This design was run with a modified .lib file in place of the original IHP SG13G2 PDK's. Gate delays, capacitances and power were changed (see the excerpt below), so these are not the results of the original IHP SG13G2. The PDK's .lef, .gds and wire RC files are unchanged.

File: config.mk
export PLATFORM = ihp-sg13g2
export DESIGN_NAME = scariv_credit_return_slave
export DESIGN_NICKNAME = d
export VERILOG_FILES = /design/src/rtl/scariv_credit_return_slave_pkg.sv /design/src/rtl/scariv_credit_return_slave.sv
export SDC_FILE = /design/constraint.sdc
export NUM_CORES = 1
export LEC_CHECK = 0
export BUFFER_PORTS_ARGS = -buffer_cell sg13g2_buf_2
export CAP_MARGIN = 20
export CORE_AREA = 20 20 83 86
export CTS_CLUSTER_DIAMETER = 100
export DETAILED_ROUTE_END_ITERATION = 8
export DIE_AREA = 0 0 103 106
export HOLD_SLACK_MARGIN = 0.15
export LIB_FILES = /design/modified/sg13g2_stdcell_typ_1p20V_25C.lib
export PLACE_DENSITY = 0.66
export SYNTH_ARGS = -nofsm -noshare
export SYNTH_HDL_FRONTEND = slang
export SYNTH_SLANG_ARGS = --single-unit
File: constraint.sdc
create_clock -name i_clk -period 1.3 [get_ports i_clk]
set_input_delay 0.195 -clock i_clk [delete_from_list [all_inputs] [get_ports i_clk]]
set_output_delay 0.195 -clock i_clk [all_outputs]
set_load 0.01 [all_outputs]
File: src/rtl/scariv_credit_return_slave_pkg.sv
// Shared types and helpers for the credit-return slave.
package scariv_credit_return_slave_pkg;

    typedef enum logic [1:0] {
        IDLE  = 2'd0,
        SEND  = 2'd1,
        STALL = 2'd2
    } cre_ret_state_t;

    function automatic int min_credit(input int a, input int b);
        return (a < b) ? a : b;
    endfunction

endpackage

File: src/rtl/scariv_credit_return_slave.sv
// Collects freed entries and returns them as capped credit beats to the dispatch master.
// Optional SCARIV_CREDIT_RET_CHECK_EN adds a sticky o_overflow flag and runtime assertions.
//
// state | meaning
// IDLE  | no beat in the output register
// SEND  | beat valid, last cycle loaded or fired
// STALL | beat valid and held because the master withheld ready
module scariv_credit_return_slave
    import scariv_credit_return_slave_pkg::*;
#(
    parameter int MAX_CREDITS = 8,
    parameter int MAXIMAL_VAL = 2,
    parameter int RETURN_MAX  = 4,
    parameter int STALL_LIMIT = 16
) (
    input  logic                               i_clk,
    input  logic                               i_reset,
    input  logic                               i_free_valid,
    input  logic [$clog2(MAXIMAL_VAL+1)-1:0]   i_free_val,
    output logic                               o_cre_ret_valid,
    output logic [$clog2(RETURN_MAX+1)-1:0]    o_cre_ret_val,
    input  logic                               i_cre_ret_ready,
    output logic [$clog2(MAX_CREDITS+1)-1:0]   o_pending,
    output logic                               o_stall_err
`ifdef SCARIV_CREDIT_RET_CHECK_EN
    ,
    output logic                               o_overflow
`endif
);

    localparam int PW = $clog2(MAX_CREDITS+1);
    localparam int FW = $clog2(MAXIMAL_VAL+1);
    localparam int RW = $clog2(RETURN_MAX+1);
    localparam int AW = ((PW > FW) ? PW : FW) + 1;
    localparam int SW = $clog2(STALL_LIMIT+1);

    cre_ret_state_t state, state_nxt;

    logic [PW-1:0] r_pending;
    logic [RW-1:0] r_val;
    logic [SW-1:0] r_stall_cnt;
    logic          r_stall_err;

    logic [AW-1:0] free_in;
    logic [AW-1:0] avail;
    logic [AW-1:0] beat_amt;
    logic [AW-1:0] clamp_amt;
    logic          loadable;
    logic          stalled;
    logic [PW-1:0] pending_nxt;
    logic [RW-1:0] val_nxt;
    logic [SW-1:0] stall_cnt_nxt;

    // Valid is encoded in the FSM: any non-IDLE state holds a live beat.
    assign o_cre_ret_valid = (state != IDLE);
    assign o_cre_ret_val   = r_val;
    assign o_pending       = r_pending;
    assign o_stall_err     = r_stall_err;

    always_comb begin
        free_in   = i_free_valid ? AW'(i_free_val) : '0;
        avail     = AW'(r_pending) + free_in;
        beat_amt  = AW'(min_credit(int'(avail), RETURN_MAX));
        clamp_amt = AW'(min_credit(int'(avail), MAX_CREDITS));
        loadable  = (state == IDLE) || i_cre_ret_ready;
        stalled   = (state != IDLE) && !i_cre_ret_ready;
    end

    always_comb begin
        state_nxt     = state;
        pending_nxt   = r_pending;
        val_nxt       = r_val;
        stall_cnt_nxt = '0;
        if (loadable) begin
            // A beat firing this cycle is already accounted for; avail is what is left.
            pending_nxt = PW'(avail - beat_amt);
            if (avail != '0) begin
                val_nxt   = RW'(beat_amt);
                state_nxt = SEND;
            end else begin
                state_nxt = IDLE;
            end
        end else begin
            pending_nxt = PW'(clamp_amt);
            state_nxt   = STALL;
        end
        if (stalled) begin
            stall_cnt_nxt = (r_stall_cnt == SW'(STALL_LIMIT)) ? r_stall_cnt : r_stall_cnt + 1'b1;
        end
    end

    always_ff @(posedge i_clk) begin
        if (i_reset) begin
            state <= IDLE;
        end else begin
            state <= state_nxt;
        end
    end

    always_ff @(posedge i_clk) begin
        if (i_reset) begin
            r_pending   <= '0;
            r_val       <= '0;
            r_stall_cnt <= '0;
            r_stall_err <= 1'b0;
        end else begin
            r_pending   <= pending_nxt;
            r_val       <= val_nxt;
            r_stall_cnt <= stall_cnt_nxt;
            r_stall_err <= r_stall_err | (stall_cnt_nxt == SW'(STALL_LIMIT));
        end
    end

`ifdef SCARIV_CREDIT_RET_CHECK_EN
    logic r_overflow;
    assign o_overflow = r_overflow;

    // More credits than entries means the upstream freed something twice.
    always_ff @(posedge i_clk) begin
        if (i_reset) begin
            r_overflow <= 1'b0;
        end else begin
            r_overflow <= r_overflow | (avail > AW'(MAX_CREDITS));
        end
    end

    a_free_range: assert property (@(posedge i_clk) disable iff (i_reset)
        free_in <= AW'(MAXIMAL_VAL));
    a_hold_stable: assert property (@(posedge i_clk) disable iff (i_reset)
        (o_cre_ret_valid && !i_cre_ret_ready) |=> $stable(o_cre_ret_val));
    a_nonzero_beat: assert property (@(posedge i_clk) disable iff (i_reset)
        o_cre_ret_valid |-> (o_cre_ret_val != '0));
`endif

endmodule
File: ihp-sg13g2_excerpts/config.mk
# Excerpt of ihp-sg13g2/config.mk
# The design's config.mk overrides what is set with ?=.
export DONT_USE_CELLS += \
sg13g2_lgcp_1 \
sg13g2_sighold \
sg13g2_slgcp_1 \
sg13g2_dfrbp_2
export MIN_ROUTING_LAYER    ?= Metal2
export MAX_ROUTING_LAYER    ?= Metal5
File: ihp-sg13g2_excerpts/tech.lef
# Excerpt of ihp-sg13g2/lef/sg13g2_tech.lef
LAYER Metal2
  TYPE ROUTING ;
  DIRECTION VERTICAL ;
  PITCH 0.48 ;
  WIDTH 0.20 ;
END Metal2
LAYER Metal3
  TYPE ROUTING ;
  DIRECTION HORIZONTAL ;
  PITCH 0.42 ;
  WIDTH 0.20 ;
END Metal3
LAYER Metal4
  TYPE ROUTING ;
  DIRECTION VERTICAL ;
  PITCH 0.48 ;
  WIDTH 0.20 ;
END Metal4
LAYER Metal5
  TYPE ROUTING ;
  DIRECTION HORIZONTAL ;
  PITCH 0.42 ;
  WIDTH 0.20 ;
END Metal5
# Excerpt of ihp-sg13g2/lef/sg13g2_stdcell.lef
SITE CoreSite
  CLASS CORE ;
  SIZE 0.48 BY 3.78 ;
END CoreSite
File: ihp-sg13g2_excerpts/setRC.tcl
# Excerpt of ihp-sg13g2/setRC.tcl
# kohm/um and pF/um, for estimates until the routed wires are extracted.
set_layer_rc -layer Metal2 -resistance 2.53519E-03 -capacitance 1.69121E-04
set_layer_rc -layer Metal3 -resistance 1.54329E-03 -capacitance 1.82832E-04
set_layer_rc -layer Metal4 -resistance 6.31424E-04 -capacitance 1.66454E-04
set_layer_rc -layer Metal5 -resistance 6.84051E-04 -capacitance 8.57431E-05
set_wire_rc -signal -resistance 2.07259E-03 -capacitance 1.73072E-04
set_wire_rc -clock -resistance 2.48603E-03 -capacitance 1.44812E-04
File: ihp-sg13g2_excerpts/modified/cells.lib
/* modified .lib: these are not the original PDK's values */
/* Excerpt of the modified library that the flow read. It holds, for a selection of cell families,
   the type with the most instances after synthesis (run 1). It also covers part of the worst setup
   path after layout (run 1). Delay tables are given for some arcs of that path, cut to the rows and
   columns near its slews and loads. Of an arc's conditions, only those that set its delay on the
   path are kept. Further tables are examples, with their first few index points only. Everything
   else is left out. */
/* /design/modified/sg13g2_stdcell_typ_1p20V_25C.lib (modified) */
library (sg13g2_stdcell_typ_1p20V_25C) {
  delay_model : table_lookup;
  capacitive_load_unit (1,pf);
  leakage_power_unit : "1pW";
  time_unit : "1ns";
  voltage_unit : "1V";
  input_threshold_pct_fall : 50;
  input_threshold_pct_rise : 50;
  nom_voltage : 1.2;
  output_threshold_pct_fall : 50;
  output_threshold_pct_rise : 50;
  slew_lower_threshold_pct_fall : 20;
  slew_lower_threshold_pct_rise : 20;
  slew_upper_threshold_pct_fall : 80;
  slew_upper_threshold_pct_rise : 80;
  power_lut_template (POWER_7x7ds1) {
    variable_1 : input_transition_time;
    variable_2 : total_output_net_capacitance;
  }
  lu_table_template (TIMING_DELAY_7x7ds1) {
    variable_1 : input_net_transition;
    variable_2 : total_output_net_capacitance;
  }
  power_lut_template (passive_POWER_7x1ds1) {
    variable_1 : input_transition_time;
  }
  cell (sg13g2_a21oi_1) {
    area : 9.072;
    cell_leakage_power : 190.032;
    pin (Y) {
      direction : "output";
      function : "!((A1*A2)+B1)";
      max_capacitance : 0.3;
      internal_power () {
        related_pin : "B1";
        rise_power (POWER_7x7ds1) {
          index_1 ("0.0186, 0.0966, 0.174");
          index_2 ("0.001, 0.0234");
          values ( \
            "0.0020284, 0.00243311", \
            "0.00197463, 0.00220801", \
            "0.00211392, 0.00213877" \
          );
        }
      }
    }
    pin (A1) {
      direction : "input";
      capacitance : 0.0036167;
    }
    pin (A2) {
      direction : "input";
      capacitance : 0.00365939;
    }
    pin (B1) {
      direction : "input";
      capacitance : 0.00345395;
    }
  }
  cell (sg13g2_a22oi_1) {
    area : 10.8486;
    pin (Y) {
      direction : "output";
      function : "!((A1*A2)+(B1*B2))";
      max_capacitance : 0.3;
      timing () {
        related_pin : "B1";
        timing_sense : negative_unate;
        timing_type : combinational;
        when : "(A1 * !A2)";
        cell_fall (TIMING_DELAY_7x7ds1) {
          index_1 ("0.0186, 0.0966, 0.174, 0.3294");
          index_2 ("0.001, 0.0234");
          values ( \
            "0.0282884, 0.0954166", \
            "0.0468532, 0.122238", \
            "0.0581397, 0.144976", \
            "0.0734062, 0.182236" \
          );
        }
      }
    }
    pin (A1) {
      direction : "input";
      capacitance : 0.00372433;
    }
    pin (A2) {
      direction : "input";
      capacitance : 0.00371483;
    }
    pin (B1) {
      direction : "input";
      capacitance : 0.00364544;
    }
    pin (B2) {
      direction : "input";
      capacitance : 0.00361847;
    }
  }
  cell (sg13g2_and2_1) {
    area : 9.072;
    cell_leakage_power : 242.194;
    pin (X) {
      direction : "output";
      function : "(A*B)";
      max_capacitance : 0.3;
      timing () {
        related_pin : "A";
        timing_sense : positive_unate;
        timing_type : combinational;
        cell_rise (TIMING_DELAY_7x7ds1) {
          index_1 ("0.0186, 0.0966");
          index_2 ("0.001, 0.0234");
          values ( \
            "0.0702754, 0.143187", \
            "0.104396, 0.17834" \
          );
        }
      }
    }
    pin (A) {
      direction : "input";
      capacitance : 0.00216118;
    }
    pin (B) {
      direction : "input";
      capacitance : 0.0021557;
    }
  }
  cell (sg13g2_buf_1) {
    area : 7.2576;
    cell_leakage_power : 295.65;
    pin (X) {
      direction : "output";
      function : "A";
      max_capacitance : 0.3;
      timing () {
        related_pin : "A";
        timing_sense : positive_unate;
        timing_type : combinational;
        cell_rise (TIMING_DELAY_7x7ds1) {
          index_1 ("0.0186, 0.0966");
          index_2 ("0.001, 0.0234");
          values ( \
            "0.0337966, 0.0784142", \
            "0.0564225, 0.101475" \
          );
        }
      }
    }
    pin (A) {
      direction : "input";
      capacitance : 0.00251236;
    }
  }
  cell (sg13g2_dfrbpq_1) {
    area : 48.9888;
    cell_leakage_power : 816.826;
    pin (Q) {
      direction : "output";
      function : "IQ";
      max_capacitance : 0.3;
      timing () {
        related_pin : "CLK";
        timing_sense : non_unate;
        timing_type : rising_edge;
        cell_fall (TIMING_DELAY_7x7ds1) {
          index_1 ("0.0186, 0.0966, 0.174");
          index_2 ("0.0234, 0.039, 0.0648");
          values ( \
            "0.175659, 0.204734, 0.252722", \
            "0.207357, 0.236547, 0.284509", \
            "0.22857, 0.257728, 0.305675" \
          );
        }
      }
    }
    pin (CLK) {
      direction : "input";
      capacitance : 0.00312974;
      internal_power () {
        rise_power (passive_POWER_7x1ds1) {
          index_1 ("0.0186, 0.0966");
          values ( \
            "0.00950025, 0.00916803" \
          );
        }
      }
    }
    pin (D) {
      direction : "input";
      capacitance : 0.00160417;
    }
    pin (RESET_B) {
      direction : "input";
      capacitance : 0.00574793;
    }
    ff (IQ,IQN) {
      clear : "RESET_B'";
      clocked_on : "CLK";
      next_state : "D";
    }
  }
  cell (sg13g2_inv_1) {
    area : 5.4432;
    cell_leakage_power : 150.578;
    pin (Y) {
      direction : "output";
      function : "!(A)";
      max_capacitance : 0.3;
      timing () {
        related_pin : "A";
        timing_sense : negative_unate;
        timing_type : combinational;
        cell_rise (TIMING_DELAY_7x7ds1) {
          index_1 ("0.0186, 0.0966, 0.174");
          index_2 ("0.001, 0.0234, 0.039");
          values ( \
            "0.0197421, 0.081501, 0.123012", \
            "0.0382401, 0.122284, 0.165448", \
            "0.0474809, 0.154589, 0.202788" \
          );
        }
      }
    }
    pin (A) {
      direction : "input";
      capacitance : 0.00346961;
    }
  }
  cell (sg13g2_mux2_1) {
    area : 18.144;
    cell_leakage_power : 519.775;
    pin (X) {
      direction : "output";
      function : "(!S*A0)+(S*A1)";
      max_capacitance : 0.3;
      timing () {
        related_pin : "A0";
        timing_sense : positive_unate;
        timing_type : combinational;
        cell_rise (TIMING_DELAY_7x7ds1) {
          index_1 ("0.0186, 0.0966, 0.174");
          index_2 ("0.001, 0.0234, 0.039");
          values ( \
            "0.074652, 0.141382, 0.183326", \
            "0.108209, 0.175254, 0.217289", \
            "0.131045, 0.198933, 0.241104" \
          );
        }
      }
    }
    pin (A0) {
      direction : "input";
      capacitance : 0.00233566;
    }
    pin (A1) {
      direction : "input";
      capacitance : 0.00242307;
    }
    pin (S) {
      direction : "input";
      capacitance : 0.00424226;
    }
  }
  cell (sg13g2_nand2_1) {
    area : 7.2576;
    cell_leakage_power : 190.927;
    pin (Y) {
      direction : "output";
      function : "!(A*B)";
      max_capacitance : 0.3;
    }
    pin (A) {
      direction : "input";
      capacitance : 0.00320338;
    }
    pin (B) {
      direction : "input";
      capacitance : 0.00330571;
    }
  }
  cell (sg13g2_nand3b_1) {
    area : 12.7008;
    pin (Y) {
      direction : "output";
      function : "!(!A_N*B*C)";
      max_capacitance : 0.3;
      timing () {
        related_pin : "B";
        timing_sense : negative_unate;
        timing_type : combinational;
        cell_fall (TIMING_DELAY_7x7ds1) {
          index_1 ("0.174, 0.3294, 0.6408");
          index_2 ("0.001, 0.0234");
          values ( \
            "0.0578294, 0.151654", \
            "0.0715593, 0.183325", \
            "0.0907031, 0.234572" \
          );
        }
      }
    }
    pin (A_N) {
      direction : "input";
      capacitance : 0.00246704;
    }
    pin (B) {
      direction : "input";
      capacitance : 0.00330013;
    }
    pin (C) {
      direction : "input";
      capacitance : 0.00331872;
    }
  }
  cell (sg13g2_nor2_1) {
    area : 7.2576;
    cell_leakage_power : 205.65;
    pin (Y) {
      direction : "output";
      function : "!(A+B)";
      max_capacitance : 0.3;
      timing () {
        related_pin : "A";
        timing_sense : negative_unate;
        timing_type : combinational;
        cell_rise (TIMING_DELAY_7x7ds1) {
          index_1 ("0.0186, 0.0966, 0.174");
          index_2 ("0.0234, 0.039");
          values ( \
            "0.136604, 0.20753", \
            "0.161192, 0.232356", \
            "0.182645, 0.254717" \
          );
        }
      }
      internal_power () {
        related_pin : "B";
        rise_power (POWER_7x7ds1) {
          index_1 ("0.0186, 0.0966, 0.174");
          index_2 ("0.001, 0.0234, 0.039");
          values ( \
            "0.00133116, 0.00158014, 0.00158163", \
            "0.00128145, 0.00142919, 0.00145036", \
            "0.00137328, 0.00141601, 0.00142736" \
          );
        }
      }
    }
    pin (A) {
      direction : "input";
      capacitance : 0.00270621;
    }
    pin (B) {
      direction : "input";
      capacitance : 0.00259796;
    }
  }
  cell (sg13g2_o21ai_1) {
    area : 9.072;
    cell_leakage_power : 257.079;
    pin (Y) {
      direction : "output";
      function : "!((A1+A2)*B1)";
      max_capacitance : 0.3;
      timing () {
        related_pin : "A2";
        timing_sense : negative_unate;
        timing_type : combinational;
        cell_rise (TIMING_DELAY_7x7ds1) {
          index_1 ("0.0186, 0.0966, 0.174");
          index_2 ("0.001, 0.0234");
          values ( \
            "0.0526354, 0.194728", \
            "0.0791077, 0.226793", \
            "0.0976878, 0.258116" \
          );
        }
      }
    }
    pin (A1) {
      direction : "input";
      capacitance : 0.00404586;
    }
    pin (A2) {
      direction : "input";
      capacitance : 0.00400872;
    }
    pin (B1) {
      direction : "input";
      capacitance : 0.00385156;
    }
  }
  cell (sg13g2_or3_1) {
    area : 12.7008;
    cell_leakage_power : 188.981;
    pin (X) {
      direction : "output";
      function : "(A+B+C)";
      max_capacitance : 0.3;
      timing () {
        related_pin : "A";
        timing_sense : positive_unate;
        timing_type : combinational;
        cell_rise (TIMING_DELAY_7x7ds1) {
          index_1 ("0.0186, 0.0966");
          index_2 ("0.001, 0.0234");
          values ( \
            "0.045835, 0.0938599", \
            "0.0748638, 0.123169" \
          );
        }
      }
    }
    pin (A) {
      direction : "input";
      capacitance : 0.00267206;
    }
    pin (B) {
      direction : "input";
      capacitance : 0.00260346;
    }
    pin (C) {
      direction : "input";
      capacitance : 0.00247517;
    }
  }
  cell (sg13g2_tiehi) {
    area : 7.2576;
    cell_leakage_power : 107.422;
    pin (L_HI) {
      direction : "output";
      function : "1";
    }
  }
  cell (sg13g2_xnor2_1) {
    area : 14.5152;
    cell_leakage_power : 255.145;
    pin (Y) {
      direction : "output";
      function : "!(A^B)";
      max_capacitance : 0.3;
      timing () {
        related_pin : "A";
        timing_sense : non_unate;
        timing_type : combinational;
        cell_rise (TIMING_DELAY_7x7ds1) {
          index_1 ("0.0186, 0.0966, 0.174");
          index_2 ("0.001, 0.0234, 0.039");
          values ( \
            "0.0429729, 0.147268, 0.218314", \
            "0.0647309, 0.172681, 0.244014", \
            "0.0782473, 0.19463, 0.26658" \
          );
        }
      }
    }
    pin (A) {
      direction : "input";
      capacitance : 0.00505961;
    }
    pin (B) {
      direction : "input";
      capacitance : 0.00457948;
    }
  }
}
Results with the modified .lib:
### Cells and area after synthesis (run 1), for the excerpt's cell types

Instances and area:

| library cell | count | total area (µm²) |
|---|---|---|
| dfrbpq_1 | 15 | 734.8 |
| a21oi_1 | 7 | 63.5 |
| nor2_1 | 7 | 50.8 |
| nand2_1 | 6 | 43.5 |
| o21ai_1 | 5 | 45.4 |
| inv_1 | 4 | 21.8 |
| xnor2_1 | 3 | 43.5 |
| and2_1 | 2 | 18.1 |
| buf_1 | 2 | 14.5 |
| mux2_1 | 1 | 18.1 |
| nand3b_1 | 1 | 12.7 |
| or3_1 | 1 | 12.7 |
| a22oi_1 | 1 | 10.8 |
| tiehi | 1 | 7.3 |
| other types (17) | 31 | 359.3 |
| all cells | 87 | 1456.9 |

### Worst setup path after layout (run 1), arc by arc

Extracted parasitics: loads include the wires, and delays are computed at the effective capacitance, not at the whole load.

| launch | value |
|---|---|
| path kind | register -> register |
| launch clock arrival | 0.1194 ns |

Arc by arc:

| library cell | arc | edges | input wire delay (ns) | input slew (ns) | fanout | load (pF) | arc delay (ns) | arrival at the output (ns) |
|---|---|---|---|---|---|---|---|---|
| dfrbpq_1 | CLK->Q | rise->fall | 0.0000 | 0.0343 | 7 | 0.0347 | 0.2030 | 0.3224 |
| nor2_1 | A->Y | fall->rise | 0.0004 | 0.0938 | 5 | 0.0256 | 0.1703 | 0.4931 |
| nand3b_1 | B->Y | rise->fall | 0.0002 | 0.1764 | 1 | 0.0050 | 0.0747 | 0.5680 |
| o21ai_1 | A2->Y | fall->rise | 0.0000 | 0.0491 | 2 | 0.0133 | 0.1421 | 0.7101 |
| a22oi_1 | B1->Y | rise->fall | 0.0003 | 0.1460 | 1 | 0.0038 | 0.0642 | 0.7746 |
| nor2_1 | B->Y | fall->rise | 0.0000 | 0.0451 | 1 | 0.0043 | 0.0502 | 0.8249 |

| end of the path | value |
|---|---|
| arrival time | 0.8249 ns |
| required time | 1.3189 ns |
| setup slack | 0.4940 ns |

Results with the modified .lib:
==> impl_results.md, run 1 <==
* Crit path DAT at 820 ps
* GRT Overall Usage at 0.03555
* Final setup viols at 0
* Port Buf Inserts at 14
* Reg2reg end: o_cre_ret_val[2]
* Ranking of synthesized cells by area: dfrbpq_1 (50%), a21oi_1 (4.4%), nor3_1 (3.7%)
* Routed len/inst at around 21 µm
* Worst R2R Path Depth at 5
* N_diodes at 0
* Area leader, netlist: dfrbpq_1
* Count leader, synth: dfrbpq_1
* Final setup skew at about 4.2 ps
* Crit Path Class: flop to flop
* Status: complete, no violations
* Syn avg cell area at between 15 and 20 µm²
* First-pass GRT wire length at around 4100 µm
* Critical Path RT at around 1300 ps
* Worst setup margin at between 400 and 500 ps
* Syn-to-layout area delta at 18.56%
* I/O Pins at 15
* CP max FO at 7
* Final std cells w/o fill at between 100 and 150
* Crit path launch type: flop
* Setup crit end: o_cre_ret_val[2]
* R2R Setup Slk at between 400 and 500 ps
* Max frequency at between 1000 and 1500 MHz
* CTS Hold Bufs at 0
* Core area at about 3800 µm²
* Vias at 667
* Pwr per Cell Area at between 400 and 500 nW/µm²
* RSZ-0062 raised after global routing: no
* Critical Path Slowest Stage Cell: dfrbpq_1
* Reg-to-reg startpoint: o_pending[2]
* Resize count post-CTS at 0
* DPL Wire Length at between 2000 and 2500 µm
* Proportion of layout cells with a drive suffix above 1 at 0.2083
* Initial antenna violation count at 0
* Worst path max stage delay at approximately 200 ps
* Final slew viol count at 0
* Yosys reg bits at 15
* Synth top cells by count: dfrbpq_1 (15), a21oi_1 (7), nor2_1 (7)
* Slew @ Worst Pin at roughly 180 ps
* Drt total wl at 2529 µm
* Die Area at about 11000 µm²
* Yosys top cell area share at 0.5044
* Fin crit period at 806.0 ps
* Die X at 103 µm
* Post-layout util at 0.4577
* Pre-CTS WS at 473.5 ps
* Setup bufs post-CTS at 0
* Tot Pwr at between 700 and 800 µW
* Cell row count at 16
* Dominant synthesized flop cell: dfrbpq_1
* Yosys warning total at 1
* CP most frequent cell: nor2_1
* Clk slew on worst S/H paths at about 30 ps
* Num Clock Sinks at 15
* Vias in the first global route at roughly 700
* Unique masters post-synth at 31
* Largest net degree at the start of global routing at 9
* 1st-pass router iterations at 4
* Worst min path class: primary input to flop
* Antenna Violating Nets Remaining at 0
* Remaining Overflow, GRT at 0
* Max Root-Sink Buffers at 2
* Setup_tns at 0 ps
* CTS tree: done
* Worst skew pair latency at ~120 ps
* Avg Vias per Cell at 5.558
* Post-synthesis sequential area ratio at 0.5044
* Pins over their fanout limit at 0
* Post-route DRC at 0
* Initial core utilization at 0.3861
* H-Tree Depth at 2
* Critical path startpoint: o_pending[2]
* Cells along the critical path: nor2_1 -> nand3b_1 -> o21ai_1 -> a22oi_1 -> nor2_1
* Final hold vios at 0
* Final worst-path cycle share at 0.6200
* Inserted Clock Buffers at 5
* Setup crit end kind: flop
* Lkg Pwr at 243.5 nW
* Max_cap viols at 0
* Placed insts at about 110
* Clock Tree Root: buf_2
* DIE HEIGHT at between 100 and 150 µm
* Slew Limit Headroom at 0.9296
* Nets@finish at between 100 and 150
* Post-Synthesis Cells at between 80 and 90
* Iter 0 DRT Violations at 46
* Gpl congestion at 0.4778
* Synth Cell Area at roughly 1500 µm²
* Number of tapcells at 0
* VDD IR max at 1.882 mV
==> through the flow <==
step                instance area (µm²)  hold slack (ps)
floorplan                          1559            228.7
global placement                   1677            220.9
detailed placement                 1677            231.3
CTS                                1727            195.2
global route                       1727            191.4
finish                             1727            199.6
==> state kept, by name (all words and copies together), names as in the netlist <==
signal / flops
o_cre_ret_val: 3
o_stall_err: 1
r_stall_cnt: 5
o_pending: 4
state: 2
==> worst min path at each step <==
| stage | start | to | slack [ps] | cells after the start |
|---|---|---|---|---|
| 5_1_grt | i_reset | r_stall_cnt[3] | 190 | 2 |
| 6_report | i_reset | r_stall_cnt[3] | 200 | 2 |
| 3_5_place_dp | o_stall_err | o_stall_err | 230 | 2 |
| 2_1_floorplan | o_stall_err | o_stall_err | 230 | 2 |
| 4_1_cts | i_reset | r_stall_cnt[3] | 200 | 2 |
| 3_3_place_gp | o_stall_err | o_stall_err | 220 | 2 |
==> critical path: cells and delay by family (launching register included) <==
| family | cells | cell delay, ps |
|---|---|---|
| AOI/OAI and AO/OA | 2 | 200 |
| DFF | 1 | 200 |
| and+or+nand+nor | 3 | 290 |
==> cells in the final DEF, fill, tap and decap left out, types with 3 or more instances in the layout <==
| master | count |
|---|---|
| a21oi_1 | 7 |
| buf_2 | 19 |
| dfrbpq_1 | 15 |
| inv_1 | 5 |
| nand2_1 | 6 |
| nand2b_1 | 4 |
| nor2_1 | 7 |
| nor3_1 | 6 |
| o21ai_1 | 5 |
| tiehi | 15 |
| xnor2_1 | 3 |
| xor2_1 | 3 |
==> where the power goes <==
group / internal, mW / switching (mW)
combinational: 0.0163 / 0.0377
clock: 0.0566 / 0.111
sequential: 0.547 / 0.00417
==> cell type report <==
| type | instances | area, µm² |
|---|---|---|
| Inverter | 4 | 21.77 |
| Timing Repair Buffer | 16 | 141.5 |
| Sequential cell | 15 | 734.8 |
| Clock buffer | 5 | 45.36 |
| Tie cell | 15 | 108.9 |
| Clock inverter | 1 | 5.443 |
| Multi-Input combinational cell | 64 | 669.5 |
| Fill cell | 251 | 2047 |
==> per-layer routing <==
metal,wire [µm],track usage,share of wire
Metal2,1475,0.09793,0.58
Metal3,999,0.05135,0.40
Metal4,53,0,0.021
Metal5,0,0,0
==> kinds of logic (layout without fill, tap and decap cells) <==
kind of cell | Yosys count | in the layout | share of synthesized area
compound gates | 19 | 19 | 0.1395
xor+xnor | 6 | 6 | 0.05978
buf+inv | 7 | 26 | 0.03113
flops | 15 | 15 | 0.5044
mux | 1 | 1 | 0.01245
other cells | 1 | 15 | 0.004981
simple gates | 38 | 38 | 0.2478
Note: power is estimated with default switching activity, not from simulation.
==> run 2: changes to the inputs <==
==> constraint.sdc (replaced) <==
create_clock -name i_clk -period 0.8 [get_ports i_clk]
set_input_delay 0.12 -clock i_clk [delete_from_list [all_inputs] [get_ports i_clk]]
set_output_delay 0.12 -clock i_clk [all_outputs]
set_load 0.01 [all_outputs]
Results with the modified .lib:
==> run 2 against run 1 <==
  * Clock-buffer cell count unchanged
  * Critical endpoint is now o_pending[2]
  * Design area increased by 2.6%
  * Largest power group unchanged
  * Combinational power increased by 65%
==> impl_results.md, run 2 (same netlist as run 1, synthesis figures left out) <==
* Status: complete, no violations
* Iter 0 DRT Violations at between 40 and 50
* Die Area at 10920 µm²
* DPL Wire Length at between 2000 and 2500 µm
* CP most frequent cell: a21o_2
* End of the worst hold path: o_stall_err
* Pins over their fanout limit at 0
* Reg2reg end: o_pending[2]
* Comb pwr share at 0.071
* DIE HEIGHT at 106 µm
* CP max FO at 6
* Inserted Clock Buffers at 5
* Fillers at 239
* Core area at between 3000 and 4000 µm²
* Multi-input gate area at approximately 670 µm²
* Num Clock Sinks at 15
* Max Root-Sink Buffers at 2
* Syn-to-layout area delta at 21.67%
* Antenna Violating Nets Remaining at 0
* Vias in the first global route at roughly 700
* Buf/Inv on CP at 0
* Hold Path Cell Cnt at 2
* Max_cap viols at 0
* Setup crit end kind: flop
* Worst path max stage delay at between 150 and 200 ps
* Resize count post-CTS at 0
* Initial antenna violation count at 0
* Seq pwr share at 0.713
* RSZ-0062 raised after global routing: no
* Delay-heaviest family, CP: simple AND/OR/NAND/NOR gates
* N_diodes at 0
* Crit Path Class: flop to flop
* R2R Setup Slk at between 80 and 90 ps
* Critical Path Slowest Stage Cell: dfrbpq_1
* Hold Path Origin: o_stall_err
* Avg Vias per Cell at between 5 and 6
* Slew Limit Headroom at 0.9349
* Port Buf Inserts at 14
* Initial core utilization at 0.3861
* Setup_tns at 0 ps
* Worst min path class: flop to flop
* Worst skew pair latency at approximately 120 ps
* Max frequency at 1395 MHz
* VDD IR max at between 2 and 2.5 mV
* Routed len/inst at roughly 20 µm
* Number of tapcells at 0
* Crit path DAT at around 740 ps
* I/O Pins at 15
* Proportion of layout cells with a drive suffix above 1 at 0.2000
* Clk slew on worst S/H paths at approximately 30 ps
* FF+latch area at 734.8 µm²
* Crit path launch type: flop
* Remaining Overflow, GRT at 0
* Pwr per Cell Area at 708.4 nW/µm²
* Most common cell after layout, fill and taps aside: buf_2
* Final worst-path cycle share at 0.8961
* CTS tree: done
* Cells along the critical path: and4_1 -> a21o_2 -> a21o_2 -> a21oi_2 -> nor3_2
* Die X at a little over 100 µm
* Drt total wl at ~2500 µm
* Biggest register: r_stall_cnt
* Net load switching power at approximately 250 µW
* Post-route DRC at 0
* Internal Power at 1.010 mW
* Final hold vios at 0
* Reg-to-reg startpoint: o_pending[0]
* Final slew viol count at 0
* Fin crit period at a little over 700 ps
* Highest-count cells in the layout ignoring fill and taps: buf_2 (19), dfrbpq_1 (15), tiehi (15)
* H-Tree Depth at 2
* Gpl congestion at ~0.48
* Nets@finish at 132
* Slew @ Worst Pin at 163.3 ps
* Tot Pwr at approximately 1.3 mW
* GRT Overall Usage at 0.03776
* Clock Tree Root: buf_2
* Lkg Pwr at between 200 and 250 nW
* Sw Ratio at 0.1954
* Clock Power Share at 0.216
* Largest net degree at the start of global routing at 9
* Vias at 658
* Final setup skew at 2.985 ps
* Cell row count at 16
* First-pass GRT wire length at 4284 µm
* Worst R2R Path Depth at 5
* Critical Path RT at just over 800 ps
* Final setup viols at 0
* Max reg flops at 5
* 1st-pass router iterations at 4
[run 2: worst reg2reg max path, delay by kind of cell, from the launching register on]
family           cells  stage delay, ps
AO/OA/AOI/OAI        3             210
AND/OR/NAND/NOR      2             230
flip-flops           1             170
[run 2: cell type report]
type	instances	area share
inverter	4	0.01228
sequential	15	0.4145
tie	15	0.06141
clock inverter	1	0.003071
multi-input combinational	64	0.3777
clock buffer	5	0.02559
timing repair buffer	21	0.1054
[run 2: repair_timing]
action	CTS	global route
endpoints found under the setup margin	0	1
setup buffers	0	0
hold buffers	1	0
endpoints found under the hold margin	6	0
[run 2: metal layers]
metal | global-route usage | up-vias | routed length, µm
Metal1 | - | 374 | -
Metal2 | 0.09977 | 278 | 1424
Metal3 | 0.05760 | 6 | 1050
Metal4 | 0 | 0 | 34
Metal5 | 0 | - | 0
[run 2: worst max path at each step]
| stage | start | end | cells past startpoint |
|---|---|---|---|
| finish | o_pending[0] | o_pending[2] | 5 |
| global route | state[0] | o_pending[2] | 5 |
| CTS | o_pending[0] | o_pending[2] | 5 |
| detailed placement | i_free_valid | o_pending[2] | 6 |
| global placement | i_free_val[1] | o_pending[1] | 6 |
| floorplan | o_pending[0] | o_pending[2] | 5 |
[run 2: power groups by stage]
| stage | Sequential, mW | Combinational [mW] | Clock (mW) |
|---|---|---|---|
| 6_report | 0.896 | 0.0892 | 0.271 |
| 4_1_cts | 0.896 | 0.0903 | 0.283 |
| 3_3_place_gp | 0.905 | 0.0869 | 0 |
| 2_1_floorplan | 0.906 | 0.0513 | 0 |
| 3_5_place_dp | 0.905 | 0.0874 | 0 |
| 5_1_grt | 0.896 | 0.104 | 0.317 |
[run 2: stage by stage]
stage	worst slack (ps)	utilization	hold slack (ps)	cells	instance area [µm²]
after global placement	69.98	0.4519	220.1	118	1706
after global routing	11.63	0.4697	248.2	125	1773
after detailed placement	62.90	0.4519	222.3	118	1706
final	83.12	0.4697	226.9	125	1773
after floorplan	57.06	-	167.5	101	1559
after CTS	57.90	0.4697	229.6	125	1773
==> run 3: changes to the inputs <==
--- a/config.mk
+++ b/config.mk
@@ -14,6 +14,7 @@
 export HOLD_SLACK_MARGIN = 0.15
 export LIB_FILES = /design/modified/sg13g2_stdcell_typ_1p20V_25C.lib
 export PLACE_DENSITY = 0.66
+export SLEW_MARGIN = 10
 export SYNTH_ARGS = -nofsm -noshare
 export SYNTH_HDL_FRONTEND = slang
 export SYNTH_SLANG_ARGS = --single-unit
==> constraint.sdc (replaced) <==
create_clock -name i_clk -period 0.85 [get_ports i_clk]
set_input_delay 0.1275 -clock i_clk [delete_from_list [all_inputs] [get_ports i_clk]]
set_output_delay 0.1275 -clock i_clk [all_outputs]
set_load 0.01 [all_outputs]
Results with the modified .lib:
==> run 3 against run 2 <==
  * Cell count down 2.4%
  * Sequential power decreased by 5.8%
  * Sequential share of layout area is 0.58 points higher
  * Global-route usage shrank 0.22 points
  * First-iteration DRC count increased by 42%
  * Power shrank 5.3%
==> impl_results.md, run 3 (same netlist as run 1, synthesis figures left out) <==
* Vias in the first global route at about 640
* Net load switching power at between 200 and 250 µW
* Critical path startpoint: o_pending[0]
* Setup_tns at 0 ps
* Final setup skew at 4.248 ps
* Cell row count at 16
* Post-route DRC at 0
* N_diodes at 0
* Pins over their fanout limit at 0
* H-Tree Depth at 2
* Worst min path class: flop to flop
* Antenna Violating Nets Remaining at 0
* Vias at about 670
* Initial antenna violation count at 0
* Port Buf Inserts at 14
* Die Area at 10920 µm²
* DPL Wire Length at about 2000 µm
* GRT Overall Usage at 0.03555
* Fin crit period at around 770 ps
* 1st-pass router iterations at 4
* Setup bufs post-CTS at 0
* Initial core utilization at 0.3861
* Clock Tree Root: buf_2
* Sw Ratio at 0.2005
* Inserted Clock Buffers at 5
* Routed len/inst at between 20 and 25 µm
* Internal Power at around 950 µW
* Largest net degree at the start of global routing at 9
* Proportion of layout cells with a drive suffix above 1 at 0.2131
* Gpl congestion at around 0.48
* Lkg Pwr at roughly 240 nW
* Crit Path Class: flop to flop
* First-pass GRT wire length at approximately 4000 µm
* R2R Setup Slk at ~84 ps
* Max Root-Sink Buffers at 2
* I/O Pins at 15
* Drt total wl at ~2600 µm
* Iter 0 DRT Violations at 68
* Biggest register: r_stall_cnt
* CTS tree: done
* Remaining Overflow, GRT at 0
* Fillers at ~250
* Crit path launch type: flop
* Tot Pwr at 1.189 mW
* Slew @ Worst Pin at around 180 ps
* Setup crit end: o_cre_ret_val[1]
* CP max FO at 6
* Post-layout util at 0.4644
* Max_cap viols at 0
* Num Clock Sinks at 15
* VDD IR max at between 6 and 7 mV
* Comb pwr share at 0.071
* Worst skew pair latency at about 120 ps
* Most common cell after layout, fill and taps aside: buf_2
* Number of tapcells at 0
* Reg2reg end: o_cre_ret_val[1]
* Clock Power Share at 0.219
* Final hold vios at 0
* Nets@finish at ~130
* Syn-to-layout area delta at 20.30%
* Die X at 103 µm
* Hold Slack at 228.8 ps
* Seq pwr share at 0.710
* RSZ-0062 raised after global routing: no
* Worst R2R Path Depth at 5
* Final worst-path cycle share at 0.9008
* Avg Vias per Cell at ~5.5
* Max frequency at about 1300 MHz
* Pwr per Cell Area at between 600 and 700 nW/µm²
* Final setup viols at 0
* Setup crit end kind: flop
* Max reg flops at 5
* Clk slew on worst S/H paths at ~40 ps
* Core area at 3774 µm²
* Status: complete, no violations
* DIE HEIGHT at ~110 µm
* Highest-count cells in the layout ignoring fill and taps: buf_2 (19), tiehi (15), dfrbpq_1 (14)
* Critical Path RT at 870 ps
* Reg-to-reg startpoint: o_pending[0]
* Slew Limit Headroom at 0.9302
* Final slew viol count at 0
* Crit path DAT at 780 ps
## run 3: cell count changes in the layout (fill, tap and decap cells not counted), sizes merged
cell / delta
buf: -3
## run 3: power groups by stage
stage          Clock, mW  Combinational, mW  Sequential [mW]
4_1_cts            0.274             0.0849            0.843
2_1_floorplan          0             0.0483            0.852
5_1_grt            0.303             0.0973            0.844
3_5_place_dp           0             0.0822            0.852
6_report           0.261             0.0846            0.844
3_3_place_gp           0             0.0812            0.852
## run 3: what timing repair did
action / 4_1_cts / 5_1_grt
hold buffers: 1 / 0
setup endpoints to repair: 0 / 1
endpoints found under the hold margin: 6 / 0
gates resized for setup: 0 / 1
## run 3: worst max-delay path, cell delays in order (launching register included)
cell and delay (ps):
dfrbpq_2 180, and4_1 110, a21o_2 120, nor4_2 110, o21ai_1 80, a21oi_1 60
## run 3: final cells by class
| type | instances | area (µm²) | area share |
|---|---|---|---|
| sequential | 15 | 736.6 | 0.4203 |
| multi-input combinational | 64 | 669.5 | 0.3820 |
| clock buffer | 5 | 45.36 | 0.02588 |
| tie | 15 | 108.9 | 0.06211 |
| clock inverter | 1 | 5.443 | 0.003106 |
| inverter | 4 | 21.77 | 0.01242 |
| timing repair buffer | 18 | 165.1 | 0.09420 |
## run 3: worst min path at each step
stage	from	cells past startpoint	slack, ps	endpoint
finish	o_stall_err	2	230	o_stall_err
global route	o_stall_err	2	240	o_stall_err
global placement	o_stall_err	2	220	o_stall_err
detailed placement	o_stall_err	2	220	o_stall_err
floorplan	i_reset	1	170	r_stall_cnt[1]
CTS	o_stall_err	2	230	o_stall_err
## run 3: per-stage QoR
stage,area [µm²],worst slack (ps),std cells
CTS,1751,55.42,122
global route,1753,45.08,122
detailed placement,1684,77.59,115
finish,1753,84.31,122
floorplan,1559,107.1,101
global placement,1684,100.9,115
## run 3: metal layers
metal	track usage	wire length (µm)	vias to the layer above
Metal1	-	-	370
Metal2	0.09931	1486	281
Metal3	0.05036	1007	18
Metal4	0	58	0
Metal5	0	0	-
